==> src/rtl/video_timing_gen.sv <==
// Raster timing generator: walks h/v counters over a full frame, issues frame-buffer
// reads for active pixels and emits encoder controls delayed to match RAM latency.
module video_timing_gen #(
  parameter int unsigned H_ACTIVE  = 640,
  parameter int unsigned H_FP      = 16,
  parameter int unsigned H_SYNC    = 96,
  parameter int unsigned H_BP      = 48,
  parameter int unsigned V_ACTIVE  = 480,
  parameter int unsigned V_FP      = 10,
  parameter int unsigned V_SYNC    = 2,
  parameter int unsigned V_BP      = 33,
  parameter int unsigned HS_POL    = 1,
  parameter int unsigned VS_POL    = 1,
  parameter int unsigned ADDR_W    = 26,
  parameter int unsigned ADDR_BASE = 0,
  parameter int unsigned LAT       = 2
) (
  input  logic              clk_low,
  input  logic              reset,
  input  logic              enable,
  output logic              rd_en,
  output logic [ADDR_W-1:0] ram_addr,
  output logic [11:0]       pix_x,
  output logic [11:0]       pix_y,
  output logic              de,
  output logic              hsync,
  output logic              vsync,
  output logic              frame_start,
  output logic              busy
);

  localparam int unsigned H_TOTAL = H_ACTIVE + H_FP + H_SYNC + H_BP;
  localparam int unsigned V_TOTAL = V_ACTIVE + V_FP + V_SYNC + V_BP;
  localparam int unsigned HW      = (H_TOTAL > 1) ? $clog2(H_TOTAL) : 1;
  localparam int unsigned VW      = (V_TOTAL > 1) ? $clog2(V_TOTAL) : 1;
  localparam int unsigned HS_LO   = H_ACTIVE + H_FP;
  localparam int unsigned HS_HI   = H_ACTIVE + H_FP + H_SYNC;
  localparam int unsigned VS_LO   = V_ACTIVE + V_FP;
  localparam int unsigned VS_HI   = V_ACTIVE + V_FP + V_SYNC;

  typedef enum logic [1:0] {IDLE, RUN, STOP_PEND} state_e;

  state_e            state_q, state_d;
  logic [HW-1:0]     h_q, h_d;
  logic [VW-1:0]     v_q, v_d;
  logic              h_last, v_last;

  logic              run_d, act_d, fs_d, hs_d, vs_d;
  logic [ADDR_W-1:0] addr_q, addr_d;
  logic [11:0]       px_d, py_d;

  logic              rd_en_q, fs_q, busy_q, hs_q, vs_q;
  logic [11:0]       px_q, py_q;
  logic              de_raw, hs_raw, vs_raw;

  // Next-state and next-position logic; (h,v) always names the pixel on the outputs.
  always_comb begin
    state_d = state_q;
    h_d     = h_q;
    v_d     = v_q;
    h_last  = (32'(h_q) == H_TOTAL - 1);
    v_last  = (32'(v_q) == V_TOTAL - 1);
    case (state_q)
      IDLE: begin
        h_d = '0;
        v_d = '0;
        if (enable) state_d = RUN;
      end
      RUN, STOP_PEND: begin
        if (h_last) begin
          h_d = '0;
          v_d = v_last ? '0 : v_q + VW'(1);
        end else begin
          h_d = h_q + HW'(1);
        end
        if (state_q == STOP_PEND && h_last && v_last) begin
          state_d = IDLE;
          h_d     = '0;
          v_d     = '0;
        end else begin
          state_d = enable ? RUN : STOP_PEND;
        end
      end
      default: begin
        state_d = IDLE;
        h_d     = '0;
        v_d     = '0;
      end
    endcase
  end

  // Output values for the pixel that becomes current at the next edge.
  always_comb begin
    run_d  = (state_d != IDLE);
    act_d  = run_d && (32'(h_d) < H_ACTIVE) && (32'(v_d) < V_ACTIVE);
    fs_d   = run_d && (h_d == '0) && (v_d == '0);
    hs_d   = run_d && (32'(h_d) >= HS_LO) && (32'(h_d) < HS_HI);
    vs_d   = run_d && (32'(v_d) >= VS_LO) && (32'(v_d) < VS_HI);
    px_d   = act_d ? 12'(h_d) : 12'(0);
    py_d   = act_d ? 12'(v_d) : 12'(0);
    addr_d = addr_q;
    if (fs_d) begin
      addr_d = ADDR_W'(ADDR_BASE);
    end else if (rd_en_q) begin
      addr_d = addr_q + ADDR_W'(1);
    end
  end

  always_ff @(posedge clk_low or posedge reset) begin
    if (reset) begin
      state_q <= IDLE;
      h_q     <= '0;
      v_q     <= '0;
      addr_q  <= ADDR_W'(ADDR_BASE);
      rd_en_q <= 1'b0;
      fs_q    <= 1'b0;
      busy_q  <= 1'b0;
      hs_q    <= 1'b0;
      vs_q    <= 1'b0;
      px_q    <= '0;
      py_q    <= '0;
    end else begin
      state_q <= state_d;
      h_q     <= h_d;
      v_q     <= v_d;
      addr_q  <= addr_d;
      rd_en_q <= act_d;
      fs_q    <= fs_d;
      busy_q  <= run_d;
      hs_q    <= hs_d;
      vs_q    <= vs_d;
      px_q    <= px_d;
      py_q    <= py_d;
    end
  end

  // Encoder controls trail the read strobe by the RAM latency; idle shifts in zeros.
  generate
    if (LAT == 0) begin : g_nodly
      assign de_raw = rd_en_q;
      assign hs_raw = hs_q;
      assign vs_raw = vs_q;
    end else begin : g_dly
      logic [LAT-1:0] de_dly_q, hs_dly_q, vs_dly_q;
      always_ff @(posedge clk_low or posedge reset) begin
        if (reset) begin
          de_dly_q <= '0;
          hs_dly_q <= '0;
          vs_dly_q <= '0;
        end else begin
          de_dly_q <= (de_dly_q << 1) | LAT'(rd_en_q);
          hs_dly_q <= (hs_dly_q << 1) | LAT'(hs_q);
          vs_dly_q <= (vs_dly_q << 1) | LAT'(vs_q);
        end
      end
      assign de_raw = de_dly_q[LAT-1];
      assign hs_raw = hs_dly_q[LAT-1];
      assign vs_raw = vs_dly_q[LAT-1];
    end
  endgenerate

  assign rd_en       = rd_en_q;
  assign ram_addr    = addr_q;
  assign pix_x       = px_q;
  assign pix_y       = py_q;
  assign frame_start = fs_q;
  assign busy        = busy_q;
  assign de          = de_raw;
  assign hsync       = (HS_POL != 0) ? hs_raw : ~hs_raw;
  assign vsync       = (VS_POL != 0) ? vs_raw : ~vs_raw;

endmodule
==> config.mk <==
export PLATFORM = ihp-sg13g2
export DESIGN_NAME = video_timing_gen
export DESIGN_NICKNAME = d
export VERILOG_FILES = /design/src/rtl/video_timing_gen.sv
export SDC_FILE = /design/constraint.sdc
export NUM_CORES = 1
export LEC_CHECK = 0
export ABC_AREA = 1
export BUFFER_PORTS_ARGS = -buffer_cell sg13g2_buf_1
export CORE_UTILIZATION = 51
export DETAILED_ROUTE_END_ITERATION = 16
export PLACE_DENSITY = 0.78
export SLEW_MARGIN = 20
export SYNTH_ARGS = -nofsm -noshare
export SYNTH_HDL_FRONTEND = slang
export SYNTH_SLANG_ARGS = --single-unit
==> constraint.sdc <==
create_clock -name clk_low -period 1.6 [get_ports clk_low]
set_clock_uncertainty 0.05 [all_clocks]
set_input_delay 0.16 -clock clk_low [delete_from_list [all_inputs] [get_ports clk_low]]
set_output_delay 0.16 -clock clk_low [all_outputs]
set_load 0.02 [all_outputs]
==> reports/qor.yml, run 1 <==
clock_network:
  cts_tree: "built"
  clk_latency_ps: 340
  clock_path_buffers: 2
  cts_root_buf: "buf_4"
  cts_inserted_buffers: 17
  cts_sinks: 78
  htree_levels: 4
  clkTransAtPathRegs_ps: 30
floorplan:
  taps: 0
  start_util: 0.5264
  dieArea_um2: 21820
  num_io_pins: 59
  die_w_um: 147.7
  core-area_um2: 12310
  fp.dieH_um: 147.7
  fp-row-count: 29
place:
  routabilityCongestion: 0.4790
  hpwl_mm: 9.606
  place_area_um2: 7767
  io_buffer_count: 53
  dpl.cell_count: 541
route:
  final_antenna_net_count: 0
  wl_metal3_mm: 5.201
  wirelength_metal2_mm: 7.364
  wl_metal4_um: 553
  drt_iter0_drc: 323
  routed_wl_mm: 13.12
  avgViaCountPerCell: 5.441
  drc: 0
  dr.pass1.iters: 4
  wl_per_cell_um: 22.09
  via_count: 3232
synthesis:
  yosys-top-cells-area: "dfrbpq_1 59%, nand2_1 5.2%, inv_1 4.8%"
  syn_area_per_cell_um2: 16.83
  ys_types: 28
  synthCells: 385
  synth_top_area_frac: 0.5896
  ys_seq_area_frac: 0.5896
  yosysTopAreaCell: "dfrbpq_1"
  yosys_warnings: 1
  synth_area_um2: 6481
  ys_seq_elements: 78
  ys.flop_type: "dfrbpq_1"
timing:
  max_freq_mhz: 517.4
  drv_slew: 0
  post-route-period-util: 1.208
  fin_crit_ps: 1933
  rsz0062_at_grt: "true"
  hold_violations: 0
  relSlewSlack: 0.9075
  worst_slack_ps: -332.6
  tightest_slew_ps: 231.9
  setup_viol: 50
  drv_fanout: 1
setup_path:
  critPathArrivalTime_ps: 2110
  crit_path_max_fanout: 6
  r2r-start: "h_q[1]$_DFF_PP0_"
  cp-start-kind: "register"
  worstPathRequired_ps: 1770
  critPathCaptureType: "register"
  crit_start: "h_q[1]$_DFF_PP0_"
  critPathKind: "reg2reg"
status:
  status: "finished, violations left"
  violations: "max-fanout violations, negative setup slack"
cells_and_area:
  insertedDiodeCount: 0
  layout_common_cells: "175 x buf_1, 76 x dfrbpq_1, 56 x inv_1, 39 x nand2_1, 27 x nor2_1"
  finish.instance_area_um2: 8764
  stdcell_count: 594
  drive_above_1_share: 0.1717
  n_fill_cell: 524
  final_common_cell: "buf_1"
  finalNetCount: 585
  syn2layout_area_growth_pct: 35.22
global_route:
  grt_max_degree: 17
  first_global_vias: 3222
  grt_pass1_wl_mm: 20.79
  grt_usage: 0.08474
  antenna_found_initial: 0
  grt_overflow: 0
min_path:
  min_path_type: "in2async"
job:
  drv_cap: 0
power:
  p_total_mw: 4.666
  power.density_nw_per_um2: 532.4
  power_leakage_nw: 286.9
  worst_ir_drop_vdd_v: 0.007516
[logic make-up (layout without fill, tap and decap cells)]
kind of cell | count (synthesis) | after routing | share of synthesized area
AO/OA/AOI/OAI | 14 | 14 | 0.01987
XOR/XNOR | 20 | 20 | 0.04479
buffers and inverters | 70 | 275 | 0.06747
flip-flops | 78 | 78 | 0.5896
other | 1 | 5 | 0.001120
AND/OR/NAND/NOR | 202 | 202 | 0.2772
[worst max-delay path, cell delays in order, from the launching register on]
cell      delay, ps
dfrbpq_2        190
nand3_1         130
nor3_2          130
buf_1           100
buf_2            90
nand3_1         130
inv_1           100
nand3_1         120
xnor2_1         140
nand2_2          70
nand2_1          80
nor2_2           80
nand3_1         110
nor2_2           90
buf_8           110
buf_16           80
nor2b_1          30
[per-layer routing]
layer   vias to the layer above  track usage  share of wire
Metal1                     1687            -              -
Metal2                     1457       0.2374           0.56
Metal3                       88       0.1150           0.40
Metal4                        0     0.001480          0.042
Metal5                        -            0              0
[worst paths after layout]
kind                                          endpoint  slack (ps)  cells after the start
max in group asynchronous             v_q[5]$_DFF_PP0_        1010                      4
min in group clk_low       g_dly.vs_dly_q[1]$_DFF_PP0_         140                      0
setup reg to reg              ram_addr[15]$_DFFE_PP0P_        -330                     16
hold reg to reg            g_dly.vs_dly_q[1]$_DFF_PP0_         140                      0
setup / recovery              ram_addr[15]$_DFFE_PP0P_        -330                     16
hold / removal                 ram_addr[5]$_DFFE_PP0P_          30                      2
[power breakdown]
group          switching, mW  total, mW  internal, mW
sequential            0.0258       2.78          2.75
combinational          0.277      0.525         0.248
clock                  0.524       1.37         0.842
total                  0.826       4.67          3.84
[sequential cells by signal (all words and copies together) (netlist names), 2 cells and up]
name / cells
pix_x: 10
g_dly.de_dly_q: 2
h_q: 10
state_q: 2
ram_addr: 26
pix_y: 9
g_dly.hs_dly_q: 2
v_q: 10
g_dly.vs_dly_q: 2
[what timing repair did]
item,CTS,global route
resized for setup,43,12
setup buffers,15,8
setup endpoints to repair,49,53
endpoints found under the hold margin,2,0
pin swaps,10,18
hold buffers,1,0
[metrics by stage]
stage	TNS, ps	utilization	worst slack (ps)	hold slack, ps
2_1_floorplan	-1390	-	-75.80	133.6
3_3_place_gp	-7160	0.6309	-187.7	133.7
3_5_place_dp	-9809	0.6309	-249.8	134.2
4_1_cts	-8142	0.7010	-194.4	31.90
5_1_grt	-22110	0.7118	-477.5	6.508
6_report	-13860	0.7118	-332.6	32.68
[cell type report]
| class | count | area [um2] | share of cell area |
|---|---|---|---|
| repair buffers | 185 | 1637 | 0.1867 |
| tie cells | 5 | 36.29 | 0.004141 |
| flip-flops and latches | 78 | 3825 | 0.4364 |
| clock inverters | 2 | 10.89 | 0.001242 |
| inverters | 59 | 330.2 | 0.03768 |
| clock buffers | 29 | 479.0 | 0.05466 |
| multi-input cells | 236 | 2446 | 0.2791 |
[synth_stat cells (6+ instances only)]
library cell,count
nor3_1,33
inv_1,57
nor2_1,32
buf_1,9
dfrbpq_1,78
xor2_1,6
nand2_1,46
nor2b_2,9
a21oi_1,11
xnor2_1,14
nor2b_1,25
nand2b_1,6
nand4_1,10
nand3_1,24
Note: power is estimated with default switching activity, not from simulation.
==> run 2, diff against run 1 <==
CORE_UTILIZATION = 55   (was 51)
PLACE_DENSITY = 0.8   (was 0.78)
clock period = 2.2 ns   (was 1.6 ns; I/O delays follow)
==> reports/qor.yml, run 2 (same netlist as run 1, synthesis figures left out) <==
cells_and_area:
  finalNetCount: 489  # was 585
  final_common_cell: "dfrbpq_1"  # was buf_1
  n_fill_cell: 534  # was 524
  utilization: 0.6578  # was 0.7118
  drive_above_1_share: 0.1008  # was 0.1717
  insertedDiodeCount: 0  # unchanged
  stdcell_count: 486  # was 594
  largest_register_ffs: 26  # unchanged
  syn2layout_area_growth_pct: 16.01  # was 35.22%
  layout_common_cells: "78 x dfrbpq_1, 77 x buf_1, 59 x inv_1, 45 x nand2_1, 32 x nor3_1"  # was 175 x buf_1, 76 x dfrbpq_1, 56 x inv_1, 39 x nand2_1, 27 x nor2_1
clock_network:
  cts_inserted_buffers: 17  # unchanged
  htree_levels: 4  # unchanged
  clkTransAtPathRegs_ps: 30  # about the same
  clk_latency_ps: 340  # about the same
  cts_sinks: 78  # unchanged
  cts_tree: "built"  # unchanged
  clock_path_buffers: 2  # unchanged
  cts_root_buf: "buf_4"  # unchanged
setup_path:
  crit_chain: "nand3_1 -> nor3_2 -> buf_1 -> nand3_1 -> nor3_2 -> nand2_1 -> nand2b_1 -> nor2b_1 -> inv_1 -> nor3_1 -> nand2_1 -> nand2_2 -> buf_1 -> nor3_1"  # was nand3_1 -> nor3_2 -> buf_1 -> buf_2 -> nand3_1 -> inv_1 -> nand3_1 -> xnor2_1 -> nand2_2 -> nand2_1 -> nor2_2 -> nand3_1 -> nor2_2 -> buf_8 -> buf_16 -> nor2b_1
  cp-start-kind: "register"  # unchanged
  reg2reg_depth: 14  # was 16
  r2r-start: "h_q[0]$_DFF_PP0_"  # was h_q[1]$_DFF_PP0_
  crit_path_max_fanout: 8  # was 6
  r2r_end: "pix_x[6]$_DFF_PP0_"  # was ram_addr[15]$_DFFE_PP0P_
  rrSetupSlack_ps: 100  # was -330 ps
  slowest_stage: "dfrbpq_1"  # was dfrbpq_2
  cp-endpoint: "pix_x[6]$_DFF_PP0_"  # was ram_addr[15]$_DFFE_PP0P_
  critPathCaptureType: "register"  # unchanged
  crit_start: "h_q[0]$_DFF_PP0_"  # was h_q[1]$_DFF_PP0_
  critPathArrivalTime_ps: 2260  # was 2110 ps
  critPathKind: "reg2reg"  # unchanged
  cpPeakStageDelay_ps: 210  # was 190 ps
  worstPathRequired_ps: 2360  # was 1770 ps
job:
  drv_cap: 0  # unchanged
global_route:
  grt_overflow: 0  # unchanged
  grt_pass1_wl_mm: 17.32  # was 20.79 mm
  antenna_found_initial: 0  # unchanged
  first_global_vias: 2764  # was 3222
  grt_max_degree: 17  # unchanged
  grt_usage: 0.07637  # was 0.08474
place:
  routabilityCongestion: 0.4555  # was 0.4790
  hpwl_mm: 8.352  # was 9.606 mm
  io_buffer_count: 53  # unchanged
  dpl.cell_count: 457  # was 541
timing:
  relSlewSlack: 0.8688  # was 0.9075
  setup_viol: 0  # was 50
  tightest_slew_ps: 329.0  # was 231.9 ps
  fin_tns_setup_ps: 0  # was -13860 ps
  hold_violations: 0  # unchanged
  post-route-period-util: 0.9535  # was 1.208
  max_freq_mhz: 476.7  # was 517.4 MHz
  drv_slew: 0  # unchanged
  fin_crit_ps: 2098  # was 1933 ps
  drv_fanout: 1  # unchanged
floorplan:
  taps: 0  # unchanged
  start_util: 0.5670  # was 0.5264
  fp.dieH_um: 143.6  # was 147.7 um
  core-area_um2: 11430  # was 12310 um2
  num_io_pins: 59  # unchanged
  fp-row-count: 28  # was 29
  die_w_um: 143.6  # was 147.7 um
  dieArea_um2: 20610  # was 21820 um2
route:
  final_antenna_net_count: 0  # unchanged
  wl_per_cell_um: 22.68  # was 22.09 um
  dr.pass1.iters: 5  # was 4
  routed_wl_mm: 11.02  # was 13.12 mm
  drt_iter0_drc: 255  # was 323
  via_count: 2792  # was 3232
  avgViaCountPerCell: 5.745  # was 5.441
  drc: 0  # unchanged
power:
  p_total_mw: 3.193  # was 4.666 mW
  worst_ir_drop_vdd_v: 0.005011  # was 0.007516 V
  power_leakage_nw: 290.2  # was 286.9 nW
  swShare: 0.1699  # was 0.1771
  seq_power_share: 0.636  # was 0.595
  power_frac_comb: 0.080  # was 0.112
  power.density_nw_per_um2: 424.6  # was 532.4 nW/um2
  p_int_mw: 2.650  # was 3.839 mW
  switchingPower_uw: 542.5  # was 826.5 uW
  power.share.clock: 0.284  # was 0.293
min_path:
  min_path_type: "reg2reg"  # was in2async
status:
  status: "finished, violations left"  # unchanged
  violations: "max-fanout violations"  # was max-fanout violations, negative setup slack
-- run 2: how the worst min path moves through the flow --
stage,startpoint,endpoint,slack [ps],cells past startpoint
floorplan,g_dly.de_dly_q[0]$_DFF_PP0_,g_dly.de_dly_q[1]$_DFF_PP0_,130,0
global placement,vs_q$_DFF_PP0_,g_dly.vs_dly_q[0]$_DFF_PP0_,140,0
detailed placement,hs_q$_DFF_PP0_,g_dly.hs_dly_q[0]$_DFF_PP0_,140,0
CTS,vs_q$_DFF_PP0_,g_dly.vs_dly_q[0]$_DFF_PP0_,150,0
global route,vs_q$_DFF_PP0_,g_dly.vs_dly_q[0]$_DFF_PP0_,150,0
finish,hs_q$_DFF_PP0_,g_dly.hs_dly_q[0]$_DFF_PP0_,150,0
-- run 2: area by class of cell --
class                      instances  area, um2  share of cell area
tie                                5      36.29            0.004826
clock inverter                     2      10.89            0.001448
sequential                        78       3821              0.5082
multi-input combinational        236       2230              0.2966
timing repair buffer              89      704.0             0.09363
clock buffer                      17      391.9             0.05212
inverter                          59      324.8             0.04320
-- run 2: power groups by stage --
| stage | combinational [mW] | clock (mW) | sequential [mW] |
|---|---|---|---|
| global route | 0.281 | 0.982 | 2.04 |
| finish | 0.254 | 0.906 | 2.03 |
| detailed placement | 0.245 | 0 | 2.05 |
| CTS | 0.248 | 0.925 | 2.03 |
| floorplan | 0.151 | 0 | 2.07 |
| global placement | 0.240 | 0 | 2.05 |
-- run 2: what timing repair did --
action,4_1_cts,5_1_grt
resized for setup,0,7
endpoints found under the setup margin,0,40
endpoints found under the hold margin,2,0
hold buffers,1,0
setup buffers,0,9
-- run 2: per-layer routing --
| layer | up-vias | wire, um | track usage |
|---|---|---|---|
| Metal2 | 1229 | 6191 | 0.2053 |
| Metal5 | - | 0 | 0 |
| Metal4 | 0 | 407 | 0.004315 |
| Metal3 | 80 | 4422 | 0.1078 |
| Metal1 | 1483 | - | - |
-- run 2: worst max-delay path: cells and delay by family, from the launching register on --
kind / cells / cell delay, ps
buf+inv: 3 / 350
flops: 1 / 210
simple gates: 11 / 1340
-- run 2: through the flow --
| step | cell area, um2 | hold slack, ps | setup slack [ps] |
|---|---|---|---|
| after floorplan | 6510 | 133.6 | 367.6 |
| after global placement | 7009 | 135.2 | 212.5 |
| after detailed placement | 7009 | 138.0 | 85.25 |
| after CTS | 7428 | 147.8 | 69.00 |
| after global routing | 7519 | 150.5 | -34.04 |
| final | 7519 | 147.6 | 102.3 |
